This run uses the ASAP7 PDK with modified .lib files. The gates' delay, capacitance and power values were changed, so the results differ from those of the original ASAP7. The other PDK files (.lef, .gds, wire RC) are unchanged.

$ cat src/rtl/wb_arb_pkg.sv
// Shared definitions for the two-master Wishbone arbiter: grant state encoding
// and the default stall limit used by the optional watchdog.
package wb_arb_pkg;

  typedef enum logic [1:0] {
    ARB_IDLE = 2'd0,
    ARB_GNT0 = 2'd1,
    ARB_GNT1 = 2'd2
  } arb_state_e;

  localparam int DEF_TIMEOUT_CYCLES = 1024;

  // Wide enough for the largest legal stall limit (65535).
  localparam int WD_COUNT_WIDTH = 16;

endpackage

$ cat src/rtl/wb_stall_watchdog.sv
// Stall watchdog for the arbiter: counts stalled strobe cycles, flags a timeout
// and holds an abort until the granted master ends its bus cycle.
module wb_stall_watchdog
  import wb_arb_pkg::*;
#(
  parameter int TIMEOUT_CYCLES = DEF_TIMEOUT_CYCLES
) (
  input  logic clk,
  input  logic reset,
  input  logic stall,
  input  logic grant_change,
  input  logic gnt_cyc,
  output logic timeout,
  output logic abort
);

  localparam logic [WD_COUNT_WIDTH-1:0] LIMIT = WD_COUNT_WIDTH'(TIMEOUT_CYCLES - 1);

  logic [WD_COUNT_WIDTH-1:0] count_reg;
  logic                      abort_reg;

  // Count holds the number of consecutive stalled cycles already seen, so the
  // timeout fires during the TIMEOUT_CYCLES-th stalled cycle.
  assign timeout = stall && !abort_reg && (count_reg == LIMIT);
  assign abort   = abort_reg;

  always_ff @(posedge clk or posedge reset) begin
    if (reset) begin
      count_reg <= '0;
      abort_reg <= 1'b0;
    end else begin
      if (grant_change || !stall) begin
        count_reg <= '0;
      end else begin
        count_reg <= count_reg + 1'b1;
      end

      if (!gnt_cyc) begin
        abort_reg <= 1'b0;
      end else if (timeout) begin
        abort_reg <= 1'b1;
      end
    end
  end

endmodule

$ cat src/rtl/wb_arbiter_2m.sv
// Two-master round-robin Wishbone arbiter sharing one slave port; grants are held
// for a whole cyc. Optional stall watchdog enabled by defining WB_ARB_TIMEOUT_EN.
module wb_arbiter_2m
  import wb_arb_pkg::*;
#(
  parameter int ADDR_WIDTH     = 32,
  parameter int DATA_WIDTH     = 32,
  parameter int TIMEOUT_CYCLES = DEF_TIMEOUT_CYCLES
) (
  input  logic                      clk,
  input  logic                      reset,

  input  logic [ADDR_WIDTH-1:0]     m0_adr,
  input  logic [DATA_WIDTH-1:0]     m0_dat_w,
  input  logic [DATA_WIDTH/8-1:0]   m0_sel,
  input  logic                      m0_we,
  input  logic                      m0_cyc,
  input  logic                      m0_stb,
  output logic [DATA_WIDTH-1:0]     m0_dat_r,
  output logic                      m0_ack,
  output logic                      m0_err,

  input  logic [ADDR_WIDTH-1:0]     m1_adr,
  input  logic [DATA_WIDTH-1:0]     m1_dat_w,
  input  logic [DATA_WIDTH/8-1:0]   m1_sel,
  input  logic                      m1_we,
  input  logic                      m1_cyc,
  input  logic                      m1_stb,
  output logic [DATA_WIDTH-1:0]     m1_dat_r,
  output logic                      m1_ack,
  output logic                      m1_err,

  output logic [ADDR_WIDTH-1:0]     s_adr,
  output logic [DATA_WIDTH-1:0]     s_dat_w,
  output logic [DATA_WIDTH/8-1:0]   s_sel,
  output logic                      s_we,
  output logic                      s_cyc,
  output logic                      s_stb,
  input  logic [DATA_WIDTH-1:0]     s_dat_r,
  input  logic                      s_ack,
  input  logic                      s_err
);

  if (TIMEOUT_CYCLES < 2 || TIMEOUT_CYCLES > 65535) begin : g_bad_timeout
    $error("wb_arbiter_2m: TIMEOUT_CYCLES must be within 2..65535");
  end

  arb_state_e state_reg, state_next;
  logic       prio_reg, prio_next;

  logic       abort;
  logic       wd_timeout;
  logic       bus_cyc;
  logic       bus_stb;
  logic       gnt0;
  logic       gnt1;

  assign gnt0 = (state_reg == ARB_GNT0);
  assign gnt1 = (state_reg == ARB_GNT1);

  always_ff @(posedge clk or posedge reset) begin
    if (reset) begin
      state_reg <= ARB_IDLE;
      prio_reg  <= 1'b0;
    end else begin
      state_reg <= state_next;
      prio_reg  <= prio_next;
    end
  end

  always_comb begin
    state_next = state_reg;
    prio_next  = prio_reg;
    case (state_reg)
      ARB_IDLE: begin
        if (m0_cyc && (!m1_cyc || !prio_reg)) begin
          state_next = ARB_GNT0;
        end else if (m1_cyc) begin
          state_next = ARB_GNT1;
        end
      end
      ARB_GNT0: begin
        if (!m0_cyc) begin
          state_next = m1_cyc ? ARB_GNT1 : ARB_IDLE;
        end
      end
      ARB_GNT1: begin
        if (!m1_cyc) begin
          state_next = m0_cyc ? ARB_GNT0 : ARB_IDLE;
        end
      end
      default: state_next = ARB_IDLE;
    endcase

    // Every fresh grant hands the next tie to the other master.
    if (state_next != state_reg) begin
      if (state_next == ARB_GNT0) begin
        prio_next = 1'b1;
      end else if (state_next == ARB_GNT1) begin
        prio_next = 1'b0;
      end
    end
  end

  always_comb begin
    s_adr   = '0;
    s_dat_w = '0;
    s_sel   = '0;
    s_we    = 1'b0;
    bus_cyc = 1'b0;
    bus_stb = 1'b0;
    case (state_reg)
      ARB_GNT0: begin
        s_adr   = m0_adr;
        s_dat_w = m0_dat_w;
        s_sel   = m0_sel;
        s_we    = m0_we;
        bus_cyc = m0_cyc & ~abort;
        bus_stb = m0_stb & m0_cyc & ~abort;
      end
      ARB_GNT1: begin
        s_adr   = m1_adr;
        s_dat_w = m1_dat_w;
        s_sel   = m1_sel;
        s_we    = m1_we;
        bus_cyc = m1_cyc & ~abort;
        bus_stb = m1_stb & m1_cyc & ~abort;
      end
      default: ;
    endcase
  end

  assign s_cyc    = bus_cyc;
  assign s_stb    = bus_stb;
  assign m0_dat_r = s_dat_r;
  assign m1_dat_r = s_dat_r;

  // Gating with bus_cyc also discards a late slave ack once abort is set.
  assign m0_ack = gnt0 & s_ack & bus_cyc;
  assign m1_ack = gnt1 & s_ack & bus_cyc;
  assign m0_err = gnt0 & ((s_err & bus_cyc) | wd_timeout);
  assign m1_err = gnt1 & ((s_err & bus_cyc) | wd_timeout);

`ifdef WB_ARB_TIMEOUT_EN
  logic gnt_cyc;
  logic stall;

  assign gnt_cyc = (gnt0 & m0_cyc) | (gnt1 & m1_cyc);
  assign stall   = bus_cyc & bus_stb & ~s_ack & ~s_err;

  wb_stall_watchdog #(
    .TIMEOUT_CYCLES (TIMEOUT_CYCLES)
  ) u_watchdog (
    .clk          (clk),
    .reset        (reset),
    .stall        (stall),
    .grant_change (state_next != state_reg),
    .gnt_cyc      (gnt_cyc),
    .timeout      (wd_timeout),
    .abort        (abort)
  );
`else
  assign abort      = 1'b0;
  assign wd_timeout = 1'b0;
`endif

endmodule

$ cat config.mk
export PLATFORM = asap7
export DESIGN_NAME = wb_arbiter_2m
export DESIGN_NICKNAME = d
export VERILOG_FILES = /design/src/rtl/wb_arb_pkg.sv /design/src/rtl/wb_stall_watchdog.sv /design/src/rtl/wb_arbiter_2m.sv
export SDC_FILE = /design/constraint.sdc
export NUM_CORES = 1
export LEC_CHECK = 0
export BUFFER_PORTS_ARGS = -buffer_cell BUFx2_ASAP7_75t_R
export CORE_MARGIN = 1.2
export CORE_UTILIZATION = 27
export CORNER = TC
export DETAILED_ROUTE_END_ITERATION = 7
export GPL_ROUTABILITY_DRIVEN = 0
export PLACE_DENSITY = 0.91
export SKIP_LAST_GASP = 1
export SLEW_MARGIN = 40
export SYNTH_ARGS = -nofsm -noshare
export SYNTH_HDL_FRONTEND = slang
export SYNTH_HIERARCHICAL = 1
export SYNTH_MINIMUM_KEEP_SIZE = 0
export SYNTH_SLANG_ARGS = --single-unit
export TC_NLDM_LIB_FILES = /design/modified/asap7sc7p5t_AO_RVT_TT_nldm_211120.lib /design/modified/asap7sc7p5t_INVBUF_RVT_TT_nldm_220122.lib /design/modified/asap7sc7p5t_OA_RVT_TT_nldm_211120.lib /design/modified/asap7sc7p5t_SIMPLE_RVT_TT_nldm_211120.lib /design/modified/asap7sc7p5t_SEQ_RVT_TT_nldm_220123.lib
$ cat constraint.sdc
# times in ps, capacitances in fF
create_clock -name clk -period 240 [get_ports clk]
set_clock_uncertainty 20 [all_clocks]
set_input_delay 48 -clock clk [delete_from_list [all_inputs] [get_ports clk]]
set_output_delay 48 -clock clk [all_outputs]
set_load 5 [all_outputs]
$ cat asap7_excerpts/config.mk
# Some lines of asap7/config.mk
# The design's config.mk overrides what is set with ?=.
export DONT_USE_CELLS          = *x1p*_ASAP7* *xp*_ASAP7*
export DONT_USE_CELLS          += SDF* ICG*
export IO_PLACER_H             ?= M4
export IO_PLACER_V             ?= M5
export PLACE_DENSITY ?= 0.60
export MIN_ROUTING_LAYER       ?= M2
export MIN_CLK_ROUTING_LAYER   ?= M4
export MAX_ROUTING_LAYER       ?= M7
$ cat asap7_excerpts/tech.lef
# Some lines of asap7/lef/asap7_tech_1x_201209.lef
LAYER M1
  TYPE ROUTING ;
  DIRECTION VERTICAL ;
  PITCH 0.036 ;
  WIDTH 0.018 ;
END M1
LAYER M2
  TYPE ROUTING ;
  DIRECTION HORIZONTAL ;
  WIDTH 0.018 ;
  PITCH 0.045 0.036 ;
END M2
LAYER M3
  TYPE ROUTING ;
  DIRECTION VERTICAL ;
  PITCH 0.036 ;
  WIDTH 0.018 ;
END M3
LAYER M4
  TYPE ROUTING ;
  DIRECTION HORIZONTAL ;
  PITCH 0.048 ;
  WIDTH 0.024 ;
END M4
LAYER M5
  TYPE ROUTING ;
  DIRECTION VERTICAL ;
  PITCH 0.048 ;
  WIDTH 0.024 ;
END M5
LAYER M6
  TYPE ROUTING ;
  DIRECTION HORIZONTAL ;
  PITCH 0.064 ;
  WIDTH 0.032 ;
END M6
LAYER M7
  TYPE ROUTING ;
  DIRECTION VERTICAL ;
  PITCH 0.064 ;
  WIDTH 0.032 ;
  TYPE ROUTING ;
  DIRECTION VERTICAL ;
END M7
# Some lines of asap7/lef/asap7sc7p5t_28_R_1x_220121a.lef
SITE asap7sc7p5t
  CLASS CORE ;
  SIZE 0.054 BY 0.270 ;
END asap7sc7p5t
$ cat asap7_excerpts/setRC.tcl
# Some lines of asap7/setRC.tcl
# kohm/um and fF/um, for estimates until the routed wires are extracted.
set_layer_rc -layer M2 -resistance 4.62311E-02 -capacitance 1.84542E-01
set_layer_rc -layer M3 -resistance 3.63251E-02 -capacitance 1.53955E-01
set_layer_rc -layer M4 -resistance 2.03083E-02 -capacitance 1.89434E-01
set_layer_rc -layer M5 -resistance 1.93005E-02 -capacitance 1.71593E-01
set_layer_rc -layer M6 -resistance 1.18619E-02 -capacitance 1.76146E-01
set_layer_rc -layer M7 -resistance 1.25311E-02 -capacitance 1.47030E-01
set_wire_rc -signal -resistance 3.23151E-02 -capacitance 1.73323E-01
set_wire_rc -clock -resistance 5.13971E-02 -capacitance 1.44549E-01
$ cat asap7_excerpts/modified/cells.lib
/* modified .lib (not the original values) */
/* Excerpt of the modified library that the flow read. It holds, for a selection of cell families,
   the type with the most total area after synthesis (run 1). Some cells of the worst setup path
   after synthesis (run 1) are included. Some of that path's arcs have their delay table, with only
   the index points near the path's slews and loads. Where several tables fit an arc's edges, the
   slowest sets its delay; tables that set no delay on this path are left out. The other tables are
   samples, cut to their first index points. Units and nominal conditions, the same in each file,
   are given once. Other cells, attributes and tables are omitted. */
/* /design/modified/asap7sc7p5t_AO_RVT_TT_nldm_211120.lib (modified) */
library (asap7sc7p5t_AO_RVT_TT_nldm_211120) {
  delay_model : table_lookup;
  capacitive_load_unit (1,ff);
  leakage_power_unit : "1pW";
  time_unit : "1ps";
  voltage_unit : "1V";
  nom_voltage : 0.7;
  lu_table_template (delay_template_7x7_x1) {
    variable_1 : input_net_transition;
    variable_2 : total_output_net_capacitance;
  }
  power_lut_template (power_template_7x7_x1) {
    variable_1 : input_transition_time;
    variable_2 : total_output_net_capacitance;
  }
  cell (AO22x1_ASAP7_75t_R) {
    area : 0.13122;
    leakage_power () {
      value : 179.867;
    }
    pin (Y) {
      direction : output;
      function : "(A1 * A2) + (B1 * B2)";
      max_capacitance : 46.08;
      timing () {
        related_pin : "A2";
        timing_sense : positive_unate;
        timing_type : combinational;
        when : "(A1 * !B1 * B2)";
        cell_rise (delay_template_7x7_x1) {
          index_1 ("10, 20");
          index_2 ("1.44, 2.88, 5.76");
          values ( \
            "24.9796, 30.9421, 41.9757", \
            "28.068, 34.0342, 45.0776" \
          );
        }
      }
      internal_power () {
        related_pin : "B2";
        when : "(!A1 * !A2 * B1)";
        rise_power (power_template_7x7_x1) {
          index_1 ("5, 10");
          index_2 ("0.72, 1.44");
          values ( \
            "0.0736618, 0.0766807", \
            "0.0716532, 0.074364" \
          );
        }
      }
    }
    pin (A1) {
      direction : input;
      capacitance : 0.343423;
    }
    pin (A2) {
      direction : input;
      capacitance : 0.37589;
    }
    pin (B1) {
      direction : input;
      capacitance : 0.365177;
    }
    pin (B2) {
      direction : input;
      capacitance : 0.389567;
    }
  }
}
/* /design/modified/asap7sc7p5t_INVBUF_RVT_TT_nldm_220122.lib (modified) */
library (asap7sc7p5t_INVBUF_RVT_TT_nldm_211120) {
  lu_table_template (delay_template_7x7_x1) {
    variable_1 : input_net_transition;
    variable_2 : total_output_net_capacitance;
  }
  power_lut_template (power_template_7x7_x1) {
    variable_1 : input_transition_time;
    variable_2 : total_output_net_capacitance;
  }
  cell (BUFx2_ASAP7_75t_R) {
    area : 0.0729;
    leakage_power () {
      value : 233.288;
    }
    pin (Y) {
      direction : output;
      function : "A";
      max_capacitance : 92.16;
      timing () {
        related_pin : "A";
        timing_sense : positive_unate;
        timing_type : combinational;
        cell_rise (delay_template_7x7_x1) {
          index_1 ("10, 20");
          index_2 ("2.88, 5.76");
          values ( \
            "18.4453, 23.5561", \
            "21.1775, 26.1741" \
          );
        }
      }
      internal_power () {
        related_pin : "A";
        rise_power (power_template_7x7_x1) {
          index_1 ("5, 10");
          index_2 ("1.44, 2.88, 5.76");
          values ( \
            "0.118179, 0.123831, 0.128934", \
            "0.115701, 0.120883, 0.126662" \
          );
        }
      }
    }
    pin (A) {
      direction : input;
      capacitance : 0.507565;
    }
  }
  cell (INVx1_ASAP7_75t_R) {
    area : 0.04374;
    leakage_power () {
      value : 52.182;
    }
    pin (Y) {
      direction : output;
      function : "!A";
      max_capacitance : 46.08;
    }
    pin (A) {
      direction : input;
      capacitance : 0.526939;
    }
  }
  cell (INVx2_ASAP7_75t_R) {
    area : 0.05832;
    pin (Y) {
      direction : output;
      function : "!A";
      max_capacitance : 92.16;
      timing () {
        related_pin : "A";
        timing_sense : negative_unate;
        timing_type : combinational;
        cell_rise (delay_template_7x7_x1) {
          index_1 ("20, 40, 80");
          index_2 ("2.88, 5.76, 11.52");
          values ( \
            "11.559, 16.2088, 25.0481", \
            "15.6651, 21.6927, 30.8882", \
            "21.2492, 29.7182, 42.0178" \
          );
        }
      }
    }
    pin (A) {
      direction : input;
      capacitance : 1.01389;
    }
  }
}
/* /design/modified/asap7sc7p5t_OA_RVT_TT_nldm_211120.lib (modified) */
library (asap7sc7p5t_OA_RVT_TT_nldm_211120) {
  lu_table_template (delay_template_7x7_x1) {
    variable_1 : input_net_transition;
    variable_2 : total_output_net_capacitance;
  }
  cell (OA21x2_ASAP7_75t_R) {
    area : 0.10206;
    leakage_power () {
      value : 371.648;
    }
    pin (Y) {
      direction : output;
      function : "(A1 * B) + (A2 * B)";
      max_capacitance : 92.16;
      timing () {
        related_pin : "A1";
        timing_sense : positive_unate;
        timing_type : combinational;
        cell_rise (delay_template_7x7_x1) {
          index_1 ("5, 10");
          index_2 ("1.44, 2.88");
          values ( \
            "20.4039, 23.9713", \
            "21.8751, 25.4401" \
          );
        }
      }
    }
    pin (A1) {
      direction : input;
      capacitance : 0.565778;
    }
    pin (A2) {
      direction : input;
      capacitance : 0.596589;
    }
    pin (B) {
      direction : input;
      capacitance : 0.584107;
    }
  }
}
/* /design/modified/asap7sc7p5t_SIMPLE_RVT_TT_nldm_211120.lib (modified) */
library (asap7sc7p5t_SIMPLE_RVT_TT_nldm_211120) {
  lu_table_template (delay_template_7x7_x1) {
    variable_1 : input_net_transition;
    variable_2 : total_output_net_capacitance;
  }
  cell (AND2x2_ASAP7_75t_R) {
    area : 0.08748;
    leakage_power () {
      value : 205.207;
    }
    pin (Y) {
      direction : output;
      function : "(A * B)";
      max_capacitance : 92.16;
    }
    pin (A) {
      direction : input;
      capacitance : 0.463993;
    }
    pin (B) {
      direction : input;
      capacitance : 0.505269;
    }
  }
  cell (AND2x4_ASAP7_75t_R) {
    area : 0.1458;
    pin (Y) {
      direction : output;
      function : "(A * B)";
      max_capacitance : 184.32;
      timing () {
        related_pin : "A";
        timing_sense : positive_unate;
        timing_type : combinational;
        cell_rise (delay_template_7x7_x1) {
          index_1 ("20, 40, 80");
          index_2 ("2.88, 5.76, 11.52");
          values ( \
            "18.7079, 21.6842, 26.9001", \
            "21.8066, 24.8766, 30.1437", \
            "26.2819, 29.3954, 34.7553" \
          );
        }
      }
    }
    pin (A) {
      direction : input;
      capacitance : 0.981907;
    }
    pin (B) {
      direction : input;
      capacitance : 0.94696;
    }
  }
  cell (OR2x2_ASAP7_75t_R) {
    area : 0.08748;
    leakage_power () {
      value : 273.339;
    }
    pin (Y) {
      direction : output;
      function : "(A) + (B)";
      max_capacitance : 92.16;
      timing () {
        related_pin : "A";
        timing_sense : positive_unate;
        timing_type : combinational;
        cell_rise (delay_template_7x7_x1) {
          index_1 ("5, 10, 20");
          index_2 ("1.44, 2.88");
          values ( \
            "23.5495, 27.8436", \
            "25.795, 30.1093", \
            "30.081, 34.3397" \
          );
        }
      }
    }
    pin (A) {
      direction : input;
      capacitance : 0.521919;
    }
    pin (B) {
      direction : input;
      capacitance : 0.536387;
    }
  }
  cell (TIEHIx1_ASAP7_75t_R) {
    area : 0.04374;
    leakage_power () {
      value : 1.52569;
    }
    pin (H) {
      direction : output;
      function : "1";
    }
  }
}
/* /design/modified/asap7sc7p5t_SEQ_RVT_TT_nldm_220123.lib (modified) */
library (asap7sc7p5t_SEQ_RVT_TT_nldm_220123) {
  lu_table_template (delay_template_7x7) {
    variable_1 : input_net_transition;
    variable_2 : total_output_net_capacitance;
  }
  power_lut_template (passive_power_template_7x1) {
    variable_1 : input_transition_time;
  }
  cell (DFFASRHQNx1_ASAP7_75t_R) {
    area : 0.37908;
    leakage_power () {
      value : 525.17;
    }
    pin (QN) {
      direction : output;
      function : "IQN";
      max_capacitance : 46.08;
      timing () {
        related_pin : "CLK";
        timing_sense : non_unate;
        timing_type : rising_edge;
        cell_fall (delay_template_7x7) {
          index_1 ("5, 10, 20");
          index_2 ("2.88, 5.76");
          values ( \
            "47.0513, 56.4517", \
            "48.2618, 57.6621", \
            "50.6143, 60.0164" \
          );
        }
      }
    }
    pin (CLK) {
      direction : input;
      capacitance : 0.384206;
      internal_power () {
        when : "(!D * !RESETN * !SETN * !QN)";
        rise_power (passive_power_template_7x1) {
          index_1 ("5, 10");
          values ( \
            "0.293715, 0.290519" \
          );
        }
      }
    }
    pin (D) {
      direction : input;
      capacitance : 0.466194;
    }
    pin (RESETN) {
      direction : input;
      capacitance : 0.614026;
    }
    pin (SETN) {
      direction : input;
      capacitance : 0.895944;
    }
    ff (IQN,IQNN) {
      clear : "!SETN";
      clocked_on : "CLK";
      next_state : "!D";
      preset : "!RESETN";
    }
  }
}
The following results are with the modified .lib, not the original.
# ---- Use of the excerpt's cells after synthesis (run 1)
# cell n total_area_um2
set synth_cells_by_type {}
lappend synth_cells_by_type {AO22x1 59 7.742}
lappend synth_cells_by_type {BUFx2 74 5.395}
lappend synth_cells_by_type {DFFASRHQNx1 3 1.137}
lappend synth_cells_by_type {AND2x2 7 0.612}
lappend synth_cells_by_type {OA21x2 3 0.306}
lappend synth_cells_by_type {AND2x4 2 0.292}
lappend synth_cells_by_type {INVx1 3 0.131}
lappend synth_cells_by_type {INVx2 2 0.117}
lappend synth_cells_by_type {OR2x2 1 0.087}
lappend synth_cells_by_type {TIEHIx1 1 0.044}
lappend synth_cells_by_type {{other types (8)} 23 3.047}
lappend synth_cells_by_type {{all cells} 178 18.910}

# ---- Worst setup path after synthesis (run 1), arc by arc
# OpenSTA, ideal clock, no wires.
dict set report synth_path_start {
  path_kind {register -> output}
  launch_clk_at_ps 0.0
}
# cell arc edges in_slew_ps output_load_fF cell_delay_ps out_arrival_ps
set synth_path_arcs {}
lappend synth_path_arcs {DFFASRHQNx1 {CLK to QN} {rise to fall} 0.0 4.06 49.7 49.7}
lappend synth_path_arcs {INVx2 {A to Y} {fall to rise} 32.0 4.25 16.6 66.3}
lappend synth_path_arcs {AND2x4 {A to Y} {rise to rise} 20.1 3.68 19.5 85.9}
lappend synth_path_arcs {BUFx2 {A to Y} {rise to rise} 11.6 3.72 20.4 106.3}
lappend synth_path_arcs {AO22x1 {A2 to Y} {rise to rise} 16.8 5.00 41.2 147.4}
dict set report synth_capture {
  arrival_time_ps 147.4
  required_time_ps 172.0
  slack_ps 24.6
}

The following results are with the modified .lib, not the original.
==> results of run 1 <==
synthesized netlist by cell type:
cell and count:
AND2x2 7, AND2x4 2, AND3x1 3, AND4x1 1, AO21x1 3, AO22x1 59, AO22x2 10, BUFx12f 1
BUFx2 74, BUFx6f 3, DFFASRHQNx1 3, INVx1 3, INVx2 2, OA211x2 1, OA21x2 3, OAI22x1 1
OR2x2 1, TIEHIx1 1
area by class of cell:
| cell class | instances | area (um2) | share of cell area |
|---|---|---|---|
| flip-flops and latches | 3 | 1.14 | 0.0330 |
| multi-input cells | 98 | 12.9 | 0.375 |
| inverters | 5 | 0.277 | 0.00804 |
| repair buffers | 227 | 17.9 | 0.521 |
| clock buffers | 4 | 0.292 | 0.00846 |
| well taps | 60 | 1.75 | 0.0508 |
| tie cells | 3 | 0.131 | 0.00381 |
routing by layer:
| layer | global-route usage | vias up | routed length, um |
|---|---|---|---|
| M3 | 0.164 | 297 | 386 |
| M1 | - | 930 | - |
| M4 | 0.0763 | 139 | 196 |
| M2 | 0.197 | 1187 | 337 |
| M5 | 0.0533 | 55 | 113 |
| M7 | 0 | - | 0 |
| M6 | 0.0215 | 0 | 21 |
final timing paths:
| path | slack [ps] | cells past startpoint | endpoint |
|---|---|---|---|
| setup / recovery | -3 | 4 | s_sel[3] |
| hold / removal | 3 | 2 | state_reg[1] |
| setup reg to reg | 80 | 3 | prio_reg |
| hold reg to reg | 54 | 3 | prio_reg |
| max in group asynchronous | 186 | 2 | prio_reg |
| min in group clk | 25 | 2 | state_reg[1] |
repair_timing:
action | in CTS | in global routing
setup buffers | 4 | 1
gates resized for setup | 34 | 59
gates cloned | 7 | 0
hold buffers | 0 | 0
endpoints found under the hold margin | 0 | 0
pin swaps | 2 | 2
setup endpoints to repair | 70 | 75
critical path: cells and delay by family, from the launching register on:
| family | cells | cell delay (ps) |
|---|---|---|
| DFF | 1 | 48 |
| and+or+nand+nor | 1 | 22 |
| buffers and inverters | 2 | 46 |
| AOI/OAI and AO/OA | 1 | 28 |
cell families after synthesis:
kind of cell | synth area share
and+or+nand+nor | 0.0717
buffers and inverters | 0.335
other | 0.00231
AOI/OAI and AO/OA | 0.530
DFF | 0.0601
power groups by stage:
| stage | sequential, mW | combinational (mW) | clock (mW) |
|---|---|---|---|
| after floorplan | 0.0208 | 0.218 | 0 |
| after global placement | 0.0201 | 0.250 | 0 |
| after detailed placement | 0.0203 | 0.252 | 0 |
| after CTS | 0.0200 | 0.282 | 0.0182 |
| after global routing | 0.0206 | 0.306 | 0.0198 |
| final | 0.0204 | 0.294 | 0.0182 |
==> key figures, run 1 <==
Global route
  – Vias in the first global route: around 2.7k
  – First-pass GRT wire length: approximately 1.5 mm
  – Total Routing Usage GR: 0.101
  – Largest net degree at the start of global routing: 19
  – GR Overflow Total: 0

Logic synthesis
  – Yosys top cell area share: 0.409
  – Synth unique cells: 18
  – Post-synth top area cell: AO22x1
  – Largest cells by area after synthesis: AO22x1 (41%), BUFx2 (29%), AO22x2 (7.7%)
  – Area of the mapped netlist: ~19 um2
  – Post-synthesis sequential element count: 3
  – Seq/Total Area, Yosys: 0.0601
  – Avg Inst Size Synth: between 0.1 and 0.15 um2
  – Mapped Cells: roughly 180
  – Ys Warns: 32

Worst setup path
  – Worst endpoint required time: 172 ps
  – Crit-path max cell delay: 48 ps
  – Setup crit start kind: flip-flop
  – Arrival time worst endpoint: about 170 ps
  – Crit end category: primary output
  – Crit-path max FO: 17
  – Reg2reg start: state_reg[1]
  – Critical Path Slowest Stage Cell: DFFASRHQNx1
  – Crit path kind: flip-flop to primary output
  – Critical Path Source: state_reg[0]
  – Crit path cell chain: BUFx3 -> AND2x4 -> AO22x1 -> BUFx2

Pwr
  – Lkg Pwr: around 54 nW
  – PD cells: around 9700 mW/mm2
  – Int Pwr: 143 uW
  – Clock Power Share: 0.055
  – Pwr Total: around 330 uW
  – Peak VDD IR: ~1.6 mV
  – Sw Share: 0.569
  – Gate power share: 0.884
  – Sequential power share: 0.061
  – NetSw: 189 uW

Route
  – Post-route DRC: 0
  – Mean number of vias per cell: 6.52
  – Initial drt markers: 21
  – Final antenna-violating net count: 0
  – Final WL: between 1 and 1.5 mm
  – Pre-antenna DRT Iters: 4
  – Wire per inst: roughly 2.6 um
  – Via Count: about 2.6k

STA
  – Hold Violations, Final: 0
  – Transition time of the tightest slew-check pin: around 34 ps
  – Final worst path period need: between 200 and 250 ps
  – Setup ws final: -2.83 ps
  – Final setup violation count: 33
  – Hold slack: 3.49 ps
  – Achievable Freq: between 4000 and 5000 MHz
  – Slew margin rel.: 0.894
  – Fin crit share: 1.01
  – Max-slew violation count: 0
  – Unrepaired setup endpoints after global routing: true
  – Setup TNS: -37.9 ps

Clock network
  – Reg clk slew, reported paths: ~7.6 ps
  – H-tree levels: 1
  – Root buffer cell: BUFx2
  – Clk Latency, worst-skew pair: 27 ps
  – CTS tree: done
  – Clock Path Buffers: 2
  – Clock Sinks: 3
  – CTS Buf Count: 3

Outcome
  – Outcome: finished with violations
  – Failing checks: setup timing

Placement
  – Placed Area: 31.0 um2
  – Pre-CTS setup slack: ~4 ps
  – Buffers on Ports: 220
  – Placed instance count: ~390
  – Dpl hpwl: around 800 um

Run
  – Max-Cap Viols: 0

Layout
  – Finished Layout Cells: 400
  – Final Cell Area: approximately 34 um2
  – Max FFs per register: 2
  – # nets final: 519
  – Final core occ: 0.511
  – Layout area overhead: 82.2%
  – Commonest non-fill, non-tap cell in the layout: BUFx2
  – Diodes inserted: 0
  – Most frequent cells in the layout: BUFx2 (155), BUFx3 (70), AO22x1 (50)
  – Fraction of layout cells with a size suffix above 1: 0.809
  – Fill count: between 300 and 400

Die
  – Core area: around 67 um2
  – Die H: ~11 um
  – DIE WIDTH: 10.8 um
  – Starting Density: 0.281
  – Num rows: 30
  – I/O pin cnt: 317
  – Die area: between 100 and 150 um2

Hold path
  – Hold Crit Class: input port to async pin
Power figures use the tool's default switching activity.
==> run 2: changes to the inputs <==
--- a/config.mk
+++ b/config.mk
@@ -5,13 +5,13 @@
 export SDC_FILE = /design/constraint.sdc
 export NUM_CORES = 1
 export LEC_CHECK = 0
+export ABC_AREA = 1
 export BUFFER_PORTS_ARGS = -buffer_cell BUFx2_ASAP7_75t_R
 export CORE_MARGIN = 1.2
 export CORE_UTILIZATION = 27
 export CORNER = TC
 export DETAILED_ROUTE_END_ITERATION = 7
-export GPL_ROUTABILITY_DRIVEN = 0
-export PLACE_DENSITY = 0.91
+export PLACE_DENSITY = 0.92
 export SKIP_LAST_GASP = 1
 export SLEW_MARGIN = 40
 export SYNTH_ARGS = -nofsm -noshare
The following results are with the modified .lib, not the original.
==> key figures, run 2 <==
Outcome
  – Outcome: finished with violations (unchanged)
  – Failing checks: setup timing (unchanged)

Die
  – Die area: 115 um2 (was 116 um2)
  – Die H: 10.7 um (was 10.8 um)
  – Num rows: 30 (unchanged)
  – I/O pin cnt: 317 (unchanged)
  – Starting Density: 0.279 (was 0.281)
  – Core area: 66.9 um2 (was 67.4 um2)
  – DIE WIDTH: 10.7 um (was 10.8 um)

Logic synthesis
  – Synth async-reset ratio: 1.00 (unchanged)
  – Largest cells by area after synthesis: AO22x1 (48%), BUFx2 (30%), DFFASRHQNx1 (6.1%) (was AO22x1 (41%), BUFx2 (29%), AO22x2 (7.7%))
  – Most common cell in the netlist: BUFx2 (unchanged)
  – Post-synthesis sequential element count: 3 (unchanged)
  – Post-synth top area cell: AO22x1 (unchanged)
  – Seq/Total Area, Yosys: 0.0608 (was 0.0601)
  – Avg Inst Size Synth: 0.104 um2 (was 0.106 um2)
  – Most instantiated cells after synthesis: BUFx2 (78), AO22x1 (69), INVx1 (7) (was BUFx2 (74), AO22x1 (59), AO22x2 (10))
  – Main synth FF type: DFFASRHQNx1 (unchanged)
  – Area of the mapped netlist: 18.7 um2 (was 18.9 um2)
  – Synth unique cells: 17 (was 18)
  – Mapped Cells: 180 (was 178)
  – Ys Warns: 32 (unchanged)
  – Yosys top cell area share: 0.484 (was 0.409)

Worst setup path
  – Crit-path max cell delay: 44 ps (was 48 ps)
  – Setup crit start kind: flip-flop (unchanged)
  – Crit-path max FO: 20 (was 17)
  – Arrival time worst endpoint: 191 ps (was 175 ps)
  – Worst endpoint required time: 172 ps (about the same)
  – Crit path cell chain: INVx2 -> NOR2x2 -> BUFx3 -> AO22x1 -> BUFx2 (was BUFx3 -> AND2x4 -> AO22x1 -> BUFx2)
  – Critical Path Slowest Stage Cell: DFFASRHQNx1 (unchanged)
  – Crit path kind: flip-flop to primary output (unchanged)
  – Crit end category: primary output (unchanged)

Placement
  – Placed Area: 31.4 um2 (was 31.0 um2)
  – Dpl hpwl: 830 um (was 802 um)
  – Buffers on Ports: 220 (unchanged)
  – Placed instance count: 389 (was 385)
  – Pre-CTS setup slack: 8.07 ps (was 3.97 ps)
  – Final Wtd Congestion: around 0.57

Layout
  – Fraction of layout cells with a size suffix above 1: 0.724 (was 0.809)
  – # nets final: 516 (was 519)
  – Commonest non-fill, non-tap cell in the layout: BUFx2 (unchanged)
  – Fill count: 335 (was 351)
  – Finished Layout Cells: 397 (was 400)
  – Diodes inserted: 0 (unchanged)
  – Layout area overhead: 74.1% (was 82.2%)
  – Most frequent cells in the layout: BUFx2 (218), AO22x1 (69), BUFx3 (8) (was BUFx2 (155), BUFx3 (70), AO22x1 (50))
  – Final Cell Area: 32.5 um2 (was 34.5 um2)
  – Max FFs per register: 2 (unchanged)

STA
  – Unrepaired setup endpoints after global routing: true (unchanged)
  – Fin crit share: 1.08 (was 1.01)
  – Transition time of the tightest slew-check pin: 47.0 ps (was 33.8 ps)
  – Achievable Freq: 3860 MHz (was 4120 MHz)
  – Slew margin rel.: 0.853 (was 0.894)
  – Hold Violations, Final: 0 (unchanged)
  – Max-slew violation count: 0 (unchanged)
  – Setup ws final: -19.3 ps (was -2.83 ps)
  – Final worst path period need: 259 ps (was 243 ps)
  – Final setup violation count: 74 (was 33)

Route
  – Initial drt markers: 30 (was 21)
  – Wire per inst: 2.40 um (was 2.64 um)
  – Final WL: 952 um (was 1.05 mm)
  – Via Count: 2,533 (was 2,608)
  – Final antenna-violating net count: 0 (unchanged)
  – Pre-antenna DRT Iters: 2 (was 4)
  – Post-route DRC: 0 (unchanged)
  – Mean number of vias per cell: 6.38 (was 6.52)

Pwr
  – Peak VDD IR: 2.63 mV (was 1.62 mV)
  – PD cells: 15,900 mW/mm2 (was 9660 mW/mm2)
  – Lkg Pwr: 46.0 nW (was 53.9 nW)
  – Pwr Total: 516 uW (was 333 uW)

Clock network
  – Root buffer cell: BUFx2 (unchanged)
  – CTS tree: done (unchanged)
  – Clk Latency, worst-skew pair: 28 ps (was 27 ps)
  – Clock Path Buffers: 2 (unchanged)
  – Reg clk slew, reported paths: 8 ps (about the same)
  – CTS Buf Count: 3 (unchanged)
  – Clock Sinks: 3 (unchanged)
  – H-tree levels: 1 (unchanged)

Hold path
  – Hold Crit Class: input port to async pin (unchanged)

Global route
  – GR Overflow Total: 0 (unchanged)
  – Largest net degree at the start of global routing: 41 (was 19)
  – Vias in the first global route: 2,524 (was 2,659)
  – First-pass GRT wire length: 1.29 mm (was 1.45 mm)
  – Total Routing Usage GR: 0.0894 (was 0.101)

Run
  – Max-Cap Viols: 0 (unchanged)
## run 2: per-stage QoR
stage	TNS [ps]	hold slack, ps	util
5_1_grt	-1682	3.58	0.486
2_1_floorplan	-6.87	18.4	-
4_1_cts	-935	4.06	0.483
3_3_place_gp	0	33.3	0.469
3_5_place_dp	0	33.1	0.469
6_report	-1262	3.87	0.486
## run 2: timing repair
item | in CTS | in global routing
hold buffers | 0 | 0
setup buffers | 2 | 1
gates cloned | 0 | 1
resized for setup | 17 | 3
setup endpoints to repair | 73 | 75
pin swaps | 2 | 2
## run 2: cell families (layout without fill, tap and decap cells)
| kind of cell | Yosys count | in the layout | synth area share |
|---|---|---|---|
| flops | 3 | 3 | 0.0608 |
| compound gates | 75 | 75 | 0.522 |
| buf+inv | 87 | 242 | 0.332 |
| other cells | 1 | 3 | 0.00234 |
| simple gates | 14 | 14 | 0.0835 |
## run 2: worst paths after layout
check / slack [ps] / end / depth (start not counted) / startpoint
setup / recovery: -19 / s_dat_w[3] / 5 / state_reg[0]
hold / removal: 4 / state_reg[0] / 2 / reset
setup reg to reg: 70 / prio_reg / 7 / state_reg[0]
hold reg to reg: 38 / prio_reg / 3 / prio_reg
max in group asynchronous: 185 / state_reg[1] / 2 / reset
min in group clk: 26 / state_reg[0] / 3 / m0_cyc
## run 2: critical path, delay by kind of cell (launching register included)
kind	cells	cell delay, ps
AO/OA/AOI/OAI	1	29
buffers and inverters	3	67
flip-flops	1	44
AND/OR/NAND/NOR	1	22
## run 2: report_power, final
group | switching (mW) | leakage (nW) | internal, mW
registers | 0.00662 | 0.955 | 0.0240
clock network | 0.00703 | 0.467 | 0.0113
logic | 0.317 | 44.6 | 0.150
total | 0.331 | 46.0 | 0.185
## run 2: cell type report
| cell class | instances | area [um2] | area share |
|---|---|---|---|
| well taps | 60 | 1.75 | 0.0538 |
| tie cells | 3 | 0.131 | 0.00403 |
| multi-input cells | 89 | 11.4 | 0.351 |
| repair buffers | 230 | 17.4 | 0.536 |
| flip-flops and latches | 3 | 1.14 | 0.0349 |
| clock buffers | 4 | 0.292 | 0.00896 |
| inverters | 8 | 0.365 | 0.0112 |
## run 2: per-layer routing
layer	global-route usage	wire, um
M3	0.167	378
M2	0.142	248
M5	0.0629	134
M6	0.0124	11
M4	0.0653	178
M7	0	0
